==> src/rtl/cam_pattern_gen_pkg.sv <==
// Shared encodings and colour helpers for the camera pattern generator.
// Used by both the top and the pixel formatter.
package cam_gen_pkg;

  typedef enum logic [1:0] {
    MODE_SOLID   = 2'd0,
    MODE_VSTRIPE = 2'd1,
    MODE_HBAND   = 2'd2,
    MODE_RAMP    = 2'd3
  } mode_e;

  typedef enum logic {
    FMT_RGB444 = 1'b0,
    FMT_RGB565 = 1'b1
  } fmt_e;

  typedef enum logic {
    ST_IDLE = 1'b0,
    ST_RUN  = 1'b1
  } state_e;

  // Pattern settings, frozen for the duration of a frame
  typedef struct packed {
    mode_e       mode;
    fmt_e        fmt;
    logic [11:0] color0;
    logic [11:0] color1;
  } cfg_t;

  // Expand {R4,G4,B4} to {R5,G6,B5} by replicating the top bits
  function automatic logic [15:0] rgb444_to_565(input logic [11:0] c);
    logic [3:0] r, g, b;
    r = c[11:8];
    g = c[7:4];
    b = c[3:0];
    return {r, r[3], g, g[3:2], b, b[3]};
  endfunction

endpackage

==> src/rtl/cam_px_formatter.sv <==
// Combinational pixel-to-byte formatter: selects byte0/byte1 of a pixel
// in RGB444 or RGB565 wire format.
module cam_px_formatter
  import cam_gen_pkg::*;
(
  input  logic [11:0] color,
  input  fmt_e        fmt,
  input  logic        byte_sel,
  output logic [7:0]  px_byte
);

  logic [15:0] c565;

  always_comb begin
    c565    = rgb444_to_565(color);
    px_byte = 8'h00;
    if (fmt == FMT_RGB565) px_byte = byte_sel ? c565[7:0] : c565[15:8];
    else                   px_byte = byte_sel ? color[7:0] : {4'h0, color[11:8]};
  end

endmodule

==> src/rtl/cam_pattern_gen.sv <==
// OV7670-style camera source: pclk divider, frame counters, run/idle FSM and
// registered sync/data outputs that only move on pclk falling edges.
module cam_pattern_gen
  import cam_gen_pkg::*;
#(
  parameter int TAM_LINE       = 160,
  parameter int TAM_ROW        = 120,
  parameter int BLACK_TAM_LINE = 4,
  parameter int BLACK_TAM_ROW  = 4,
  parameter int VSYNC_ROWS     = 2,
  parameter int PCLK_DIV       = 2,
  parameter int STRIPE         = 2
) (
  input  logic        clk,
  input  logic        rst_n,
  input  logic        en,
  input  logic [1:0]  mode,
  input  logic        fmt,
  input  logic [11:0] color0,
  input  logic [11:0] color1,
  output logic        CAM_pclk,
  output logic        CAM_vsync,
  output logic        CAM_href,
  output logic [7:0]  CAM_px_data,
  output logic        frame_done
);

  localparam int LINE_LEN   = 2*TAM_LINE + BLACK_TAM_LINE;
  localparam int FRAME_ROWS = TAM_ROW + BLACK_TAM_ROW;
  localparam int BYTE_W     = $clog2(LINE_LEN);
  localparam int ROW_W      = $clog2(FRAME_ROWS);
  localparam int DIV_W      = (PCLK_DIV > 1) ? $clog2(PCLK_DIV) : 1;

  logic [DIV_W-1:0]  div_q, div_d;
  logic              pclk_q, pclk_d;
  logic              tick;
  state_e            state_q, state_d;
  logic [BYTE_W-1:0] byte_q, byte_d;
  logic [ROW_W-1:0]  row_q, row_d;
  cfg_t              cfg_q, cfg_d, cfg_in;
  logic              done_q, done_d;
  logic              vsync_q, vsync_d;
  logic              href_q, href_d;
  logic [7:0]        data_q, data_d;
  logic              line_end, frame_end, run_d;
  logic [15:0]       px, ar;
  logic [11:0]       colour;
  logic [7:0]        fmt_byte;

  // pclk divider; tick marks the clk edge on which pclk falls
  always_comb begin
    div_d  = div_q + DIV_W'(1);
    pclk_d = pclk_q;
    if (div_q == DIV_W'(PCLK_DIV-1)) begin
      div_d  = '0;
      pclk_d = ~pclk_q;
    end
  end

  assign tick = pclk_q && (div_q == DIV_W'(PCLK_DIV-1));

  always_comb begin
    cfg_in.mode   = mode_e'(mode);
    cfg_in.fmt    = fmt_e'(fmt);
    cfg_in.color0 = color0;
    cfg_in.color1 = color1;
  end

  always_comb begin
    state_d   = state_q;
    byte_d    = byte_q;
    row_d     = row_q;
    cfg_d     = cfg_q;
    done_d    = 1'b0;
    line_end  = (byte_q == BYTE_W'(LINE_LEN-1));
    frame_end = line_end && (row_q == ROW_W'(FRAME_ROWS-1));
    if (tick) begin
      unique case (state_q)
        ST_IDLE: begin
          if (en) begin
            state_d = ST_RUN;
            byte_d  = '0;
            row_d   = '0;
            cfg_d   = cfg_in;
          end
        end
        ST_RUN: begin
          byte_d = line_end ? '0 : byte_q + BYTE_W'(1);
          if (line_end) row_d = frame_end ? '0 : row_q + ROW_W'(1);
          if (frame_end) begin
            done_d = 1'b1;
            if (en) cfg_d   = cfg_in;
            else    state_d = ST_IDLE;
          end
        end
        default: state_d = ST_IDLE;
      endcase
    end
  end

  // Outputs describe the position the counters are moving to on this tick
  always_comb begin
    run_d  = (state_d == ST_RUN);
    px     = 16'(byte_d >> 1);
    ar     = 16'(row_d) - 16'(BLACK_TAM_ROW);
    colour = cfg_d.color0;
    unique case (cfg_d.mode)
      MODE_SOLID:   colour = cfg_d.color0;
      MODE_VSTRIPE: colour = (((px / 16'(STRIPE)) & 16'd1) != 16'd0) ? cfg_d.color1 : cfg_d.color0;
      MODE_HBAND:   colour = (((ar / 16'(STRIPE)) & 16'd1) != 16'd0) ? cfg_d.color1 : cfg_d.color0;
      MODE_RAMP:    colour = {px[3:0], ar[3:0], ~px[3:0]};
      default:      colour = cfg_d.color0;
    endcase
    vsync_d = run_d && (row_d < ROW_W'(VSYNC_ROWS));
    href_d  = run_d && (row_d >= ROW_W'(BLACK_TAM_ROW)) && (byte_d < BYTE_W'(2*TAM_LINE));
    data_d  = href_d ? fmt_byte : 8'h00;
  end

  cam_px_formatter u_fmt (
    .color    (colour),
    .fmt      (cfg_d.fmt),
    .byte_sel (byte_d[0]),
    .px_byte  (fmt_byte)
  );

  always_ff @(posedge clk or negedge rst_n) begin
    if (!rst_n) begin
      div_q   <= '0;
      pclk_q  <= 1'b0;
      state_q <= ST_IDLE;
      byte_q  <= '0;
      row_q   <= '0;
      cfg_q   <= '0;
      done_q  <= 1'b0;
      vsync_q <= 1'b0;
      href_q  <= 1'b0;
      data_q  <= 8'h00;
    end else begin
      div_q   <= div_d;
      pclk_q  <= pclk_d;
      state_q <= state_d;
      byte_q  <= byte_d;
      row_q   <= row_d;
      cfg_q   <= cfg_d;
      done_q  <= done_d;
      if (tick) begin
        vsync_q <= vsync_d;
        href_q  <= href_d;
        data_q  <= data_d;
      end
    end
  end

  assign CAM_pclk    = pclk_q;
  assign CAM_vsync   = vsync_q;
  assign CAM_href    = href_q;
  assign CAM_px_data = data_q;
  assign frame_done  = done_q;

endmodule

==> config.mk <==
export PLATFORM = asap7
export DESIGN_NAME = cam_pattern_gen
export DESIGN_NICKNAME = d
export VERILOG_FILES = /design/src/rtl/cam_pattern_gen_pkg.sv /design/src/rtl/cam_px_formatter.sv /design/src/rtl/cam_pattern_gen.sv
export SDC_FILE = /design/constraint.sdc
export NUM_CORES = 1
export LEC_CHECK = 0
export BUFFER_PORTS_ARGS = -buffer_cell BUFx3_ASAP7_75t_R
export CAP_MARGIN = 5
export CORE_ASPECT_RATIO = 0.5
export CORE_MARGIN = 2
export CORE_UTILIZATION = 35
export CORNER = BC
export CTS_CLUSTER_SIZE = 30
export DETAILED_ROUTE_END_ITERATION = 7
export GPL_TIMING_DRIVEN = 0
export PLACE_DENSITY = 0.61
export SYNTH_ARGS = -nofsm -noshare
export SYNTH_HDL_FRONTEND = slang
export SYNTH_SLANG_ARGS = --single-unit
==> constraint.sdc <==
# times in ps, capacitances in fF
create_clock -name clk -period 449 [get_ports clk]
set_input_delay 0 -clock clk [delete_from_list [all_inputs] [get_ports clk]]
set_output_delay 0 -clock clk [all_outputs]
set_load 1 [all_outputs]
==> impl_metrics.yaml, run 1 <==
sta:
  drv_slew: 0
  worst_pin_slew_ps: 200.3
  period_needed_ps: 372.0
  max_freq_ghz: 2.688
  fin_tns_setup_ps: 0
  rsz0062_at_grt: "no"
  fin_skew_ps: 3.567
  whs_ps: 1.395
  setup_viol: 0
  timing.final.crit_share_pct: 82.86
  hold_violations: 0
  relSlewSlack_pct: 37.41
setup_path:
  worstPathArrival_ps: 415
  reg2reg_from: "byte_q[0]$_DFF_PN0_"
  worstRegToRegCells: 9
  cpMaxStageDelayCell: "DFFASRHQNx1"
  rr_endpoint: "CAM_px_data[0]$_DFFE_PN0P_"
  crit_family: "simple AND/OR/NAND/NOR gates"
  path_max_fanout: 10
  critical_path.max_stage_delay_ps: 60
  r2r_slack_ps: 77
  worstPathRequired_ps: 492
  crit_path_end_kind: "flop"
  critPathKind: "flop to flop"
  cp.depth: 9
  crit_path_start_kind: "flop"
  cp_cell_sequence: "NOR2x1, AND5x2, AND5x1, OR3x1, AOI221x1, OA211x2, OR5x1, AND2x2, AO32x1"
  critPathBufInv: 0
layout:
  drive_gt1_share_pct: 42.78
  n_fill_cell: 818
  nNetsFinal: 593
  area_growth_pct: 28.19
  multi_input_area_um2: 26.43
  regArea_um2: 21.61
  antenna_cells: 0
synthesis:
  yosysUniqueCellTypes: 37
  yosysWarnings: 1
  yosys.area.top_type: "DFFASRHQNx1"
  async_reset_ff_share_pct: 100.0
  ys_ff_latch: 57
  synth_top_area_share_pct: 41.16
  netlist_area_um2: 52.50
  syn-instance-count: 384
  seq_area_frac_synth_pct: 41.16
  avgSynthCellArea_um2: 0.1367
  ys.flop_type: "DFFASRHQNx1"
  synthTopCellsByArea: "DFFASRHQNx1 41%, OA21x2 9.1%, AO21x1 6.0%"
worst_hold_path:
  hp-class: "primary input to flop"
  min_path_cells: 5
  holdCritStartpoint: "color0[11]"
  min_to: "cfg_q[23]$_DFF_PN0_"
clocking:
  root_buffer: "BUFx4"
  cts_tree: "built"
  cts.clk_slew.worst_paths_ps: 18
  clockBufferDepth: 2
  post-cts-setup-buffer-count: 0
  clk_latency_ps: 47
  hold_buffers: 72
  cts.sinks: 57
  h-tree-depth: 3
  cts_buffers: 9
  ctsResizeCount: 0
floorplanning:
  die_h_um: 12.66
  num_rows: 31
  die_area_um2: 269.9
  fp.dieW_um: 21.32
  io_pins: 42
  initial_core_util_pct: 36.41
  core_um2: 144.2
global_route:
  m2_usage_pct: 13.82
  use_m3_pct: 11.48
  grt_pass1_wl_mm: 2.080
  grt_pass1_vias: 4099
  top_usage_layer: "M2"
  use_m4_pct: 1.613
  grt.overflow.total: 0
  grt_usage_pct: 5.916
  grt_max_degree: 58
drt:
  drc: 0
  via_count: 4448
  drt_first_iter_violations: 167
  first_pass_iters: 4
  antenna_left: 0
  wl_per_cell_um: 2.102
  routed_wl_mm: 1.324
  vias_per_cell: 7.060
power:
  irDropWorstVdd_mv: 1.613
  power.leakage_nw: 34.88
  p_per_area_mw_per_mm2: 8292
place:
  portBuffers: 40
  gp_congestion: 0.5723
  dp_hpwl_um: 934.7
outcome:
  status: "completed"
run:
  cap_violations: 0
[cell type report]
cell class	count	share of cell area [%]
clock inverters	3	0.3899
well taps	62	2.686
repair buffers	112	13.00
tie cells	57	3.705
plain buffers	24	2.925
inverters	54	3.640
flip-flops and latches	57	32.11
multi-input cells	248	39.28
clock buffers	13	2.275
[synth_stat cells, types with 2 or more instances]
cell and instances:
AND2x2 12, AND3x1 11, AND4x1 9, AND5x1 4, AO21x1 36, AO221x1 7
AO22x1 6, AO31x2 2, AO32x1 11, AOI211x1 2, AOI21x1 3, AOI221x1 2
BUFx2 17, BUFx3 5, BUFx6f 2, DFFASRHQNx1 57, INVx1 52, NAND2x1 11
NOR2x1 9, NOR3x1 2, OA211x2 13, OA21x2 47, OA31x2 2, OAI21x1 7
OAI22x1 3, OR2x2 6, OR3x1 18, OR3x2 3, OR4x1 11, OR5x1 6
XNOR2x2 2
[state kept, by name, summed over array words and instances (netlist names)]
name	flops
state_q	1
row_q	7
div_q	1
CAM_pclk	1
frame_done	1
byte_q	9
CAM_vsync	1
CAM_href	1
cfg_q	27
CAM_px_data	8
[per-stage QoR]
| step | instance area [um2] | worst slack, ps | instances | total power [mW] | utilization, % |
|---|---|---|---|---|---|
| 2_1_floorplan | 54.95 | 125.7 | 440 | 0.3359 | - |
| 3_3_place_gp | 60.26 | 87.88 | 542 | 0.3757 | 41.79 |
| 3_5_place_dp | 60.26 | 88.18 | 542 | 0.3764 | 41.79 |
| 4_1_cts | 67.30 | 84.06 | 630 | 0.5581 | 46.68 |
| 5_1_grt | 67.30 | 75.67 | 630 | 0.5752 | 46.68 |
| 6_report | 67.30 | 76.95 | 630 | 0.5581 | 46.68 |
[kinds of logic (layout without fill, tap and decap cells)]
logic type	after synthesis	after routing	share of synthesized area [%]
AOI/OAI and AO/OA	142	142	30.41
xor gates and xnor gates	3	3	0.9164
buffers and inverters	78	206	8.414
DFF	57	57	41.16
other	1	57	0.08331
and+or+nand+nor	103	103	19.02
[worst max-delay path by stage]
stage                                    from                    endpoint
after floorplan            row_q[4]$_DFF_PN0_  CAM_px_data[0]$_DFFE_PN0P_
after global placement    byte_q[0]$_DFF_PN0_  CAM_px_data[0]$_DFFE_PN0P_
after detailed placement  byte_q[0]$_DFF_PN0_  CAM_px_data[0]$_DFFE_PN0P_
after CTS                 byte_q[0]$_DFF_PN0_  CAM_px_data[0]$_DFFE_PN0P_
after global routing      byte_q[0]$_DFF_PN0_  CAM_px_data[0]$_DFFE_PN0P_
final                     byte_q[0]$_DFF_PN0_  CAM_px_data[0]$_DFFE_PN0P_
[where the power goes]
group          leakage, nW  switching (mW)  internal [mW]
Clock                 1.42          0.0785         0.0873
Combinational         26.9          0.0818         0.0933
Sequential            6.58          0.0232          0.194
[cell usage in the layout, fill, tap and decap left out, drive strengths merged, types with 3 or more instances in the layout]
cell / count
AND2: 12
AND3: 11
AND4: 9
AND5: 5
AO21: 36
AO22: 6
AO221: 7
AO32: 11
AOI21: 3
BUF: 149
DFFASRHQN: 57
INV: 57
NAND2: 11
NOR2: 9
OA21: 47
OA211: 13
OAI21: 7
OAI22: 3
OR2: 6
OR3: 21
OR4: 11
OR5: 6
TIEHI: 57
[routing by layer]
| metal | vias up | routed length (um) |
|---|---|---|
| M7 | - | 0 |
| M6 | 0 | 0 |
| M5 | 0 | 52 |
| M4 | 53 | 109 |
| M3 | 240 | 630 |
| M2 | 2460 | 531 |
| M1 | 1695 | - |
[worst reg2reg max path, delay by kind of cell (launching register included)]
family	cells	stage delay, ps
AND/OR/NAND/NOR	6	187
flip-flops	1	60
AO/OA/AOI/OAI	3	120
No activity file was read; power rests on OpenSTA's default activity.
==> run 2: changes to the inputs <==
- PLACE_DENSITY: 0.61 -> 0.63
- clock period: 449 -> 300 ps (I/O delays scaled with it)
==> run 2 against run 1 <==
  * The flow now finishes with violations (negative setup slack)
  * First-iteration DRC count decreased by 13%
  * Fmax increased by 18%
  * Routed wire length up 5.4%
  * Critical endpoint is now CAM_px_data[2]$_DFFE_PN0P_
  * Largest power group unchanged
==> impl_metrics.yaml, run 2 (synthesized netlist as in run 1, its figures left out) <==
outcome:
  status: "complete, but fails checks"
  violations: "negative setup slack"
drt:
  vias_per_cell: 6.976
  antenna_left: 0
  via_count: 4744
  drc: 0
  wl_per_cell_um: 2.053
  routed_wl_mm: 1.396
  drt_first_iter_violations: 145
  first_pass_iters: 4
worst_hold_path:
  holdCritStartpoint: "color0[7]"
  hp-class: "primary input to flop"
  min_path_cells: 5
layout:
  nNetsFinal: 643
  final_cell_mix: "92 x BUFx3, 84 x BUFx2, 57 x DFFASRHQNx1, 57 x TIEHIx1, 51 x INVx1"
  top_register: "cfg_q"
  final_common_cell: "BUFx3"
  design_area_um2: 72.89
  area_growth_pct: 38.82
  drive_gt1_share_pct: 48.71
  antenna_cells: 0
  largest_reg_flops: 27
sta:
  hold_violations: 0
  drv_slew: 0
  worst_pin_slew_ps: 210.0
  worst_slack_ps: -15.26
  timing.final.crit_share_pct: 105.1
  rsz0062_at_grt: "yes"
  setup_viol: 9
  relSlewSlack_pct: 34.38
  max_freq_ghz: 3.172
  fin_skew_ps: 2.823
  period_needed_ps: 315.3
setup_path:
  reg2reg_from: "byte_q[2]$_DFF_PN0_"
  crit_path_end_kind: "flop"
  worstPathRequired_ps: 341
  worstPathArrival_ps: 356
  rr_endpoint: "CAM_px_data[2]$_DFFE_PN0P_"
  path_max_fanout: 6
  crit_path_start_kind: "flop"
  r2r_slack_ps: -15
  critPathKind: "flop to flop"
  worstRegToRegCells: 13
  cp-endpoint: "CAM_px_data[2]$_DFFE_PN0P_"
  startpoint: "byte_q[2]$_DFF_PN0_"
place:
  dp_hpwl_um: 932.2
  portBuffers: 40
  placed_cell_area_um2: 60.27
  gp_congestion: 0.5598
floorplanning:
  die_area_um2: 269.9
  initial_core_util_pct: 36.41
  die_h_um: 12.66
  core_um2: 144.2
  fp.dieW_um: 21.32
  num_rows: 31
  io_pins: 42
clocking:
  cts.clk_slew.worst_paths_ps: 16
  h-tree-depth: 3
  cts.sinks: 57
  clk_latency_ps: 47
  cts_buffers: 9
  clockBufferDepth: 2
  cts_tree: "built"
  root_buffer: "BUFx4"
global_route:
  grt.overflow.total: 0
  grt_max_degree: 58
  grt_usage_pct: 6.062
  grt_pass1_wl_mm: 2.148
  grt_pass1_vias: 4161
run:
  cap_violations: 0
power:
  p_int_mw: 0.6020
  power.leakage_nw: 42.49
  clkPwrFrac_pct: 28.9
  power_mw: 0.8884
  seqPwrFrac_pct: 35.7
  irDropWorstVdd_mv: 2.889
  pwr-share-comb_pct: 35.4
  switching_power_mw: 0.2864
  swShare_pct: 32.24
  p_per_area_mw_per_mm2: 12190
run 2: final cells by class:
type	count	area [um2]
Clock buffer	13	1.633
Tap cell	62	1.808
Timing Repair Buffer	162	13.31
Inverter	54	2.464
Fill cell	745	71.30
Buffer	24	2.479
Clock inverter	3	0.2479
Tie cell	57	2.493
Multi-Input combinational cell	248	26.84
Sequential cell	57	21.61
run 2: stage by stage:
step | instances | util, % | hold WS [ps] | TNS, ps | worst slack, ps
after floorplan | 440 | - | -16.90 | -87.09 | -15.10
after global placement | 542 | 41.80 | 16.29 | -372.5 | -51.17
after detailed placement | 542 | 41.80 | 16.58 | -370.2 | -50.59
after CTS | 661 | 48.86 | 0.9456 | -102.2 | -17.34
after global routing | 680 | 50.55 | 0.7989 | -131.5 | -20.68
final | 680 | 50.55 | 2.016 | -89.79 | -15.26
run 2: worst min path at each step:
stage | endpoint | slack (ps)
2_1_floorplan | CAM_href$_DFFE_PN0P_ | -17
4_1_cts | cfg_q[15]$_DFF_PN0_ | 0.9
3_3_place_gp | cfg_q[15]$_DFF_PN0_ | 16
6_report | cfg_q[19]$_DFF_PN0_ | 2
3_5_place_dp | cfg_q[15]$_DFF_PN0_ | 17
5_1_grt | cfg_q[19]$_DFF_PN0_ | 0.8
run 2: power by group through the flow:
stage / logic, mW / registers (mW) / clock network (mW)
2_1_floorplan: 0.177 / 0.325 / 0
6_report: 0.315 / 0.317 / 0.257
3_5_place_dp: 0.234 / 0.330 / 0
3_3_place_gp: 0.233 / 0.330 / 0
4_1_cts: 0.293 / 0.317 / 0.260
5_1_grt: 0.327 / 0.319 / 0.268
run 2: worst max-delay path, cell delays in order (launching register included):
cell	delay, ps
DFFASRHQNx1	43
BUFx6f	16
NAND2x1	6
OR5x1	37
BUFx6f	19
OA21x2	16
OR3x2	28
INVx3	10
AOI221x1	16
BUFx3	21
OA211x2	25
AO221x1	27
OR3x1	21
AO32x1	21
run 2: layer usage:
| layer | global-route usage (%) | routed length (um) |
|---|---|---|
| M7 | 0 | 0 |
| M4 | 1.556 | 120 |
| M5 | 1.404 | 36 |
| M2 | 14.11 | 537 |
| M6 | 0 | 0 |
| M3 | 12.28 | 701 |
run 2: repair_timing:
action,in CTS,in global routing
endpoints found under the hold margin,84,0
cloned,2,1
resized for setup,10,19
pin swaps,20,24
endpoints found under the setup margin,9,9
setup buffers,30,18
hold buffers,71,0
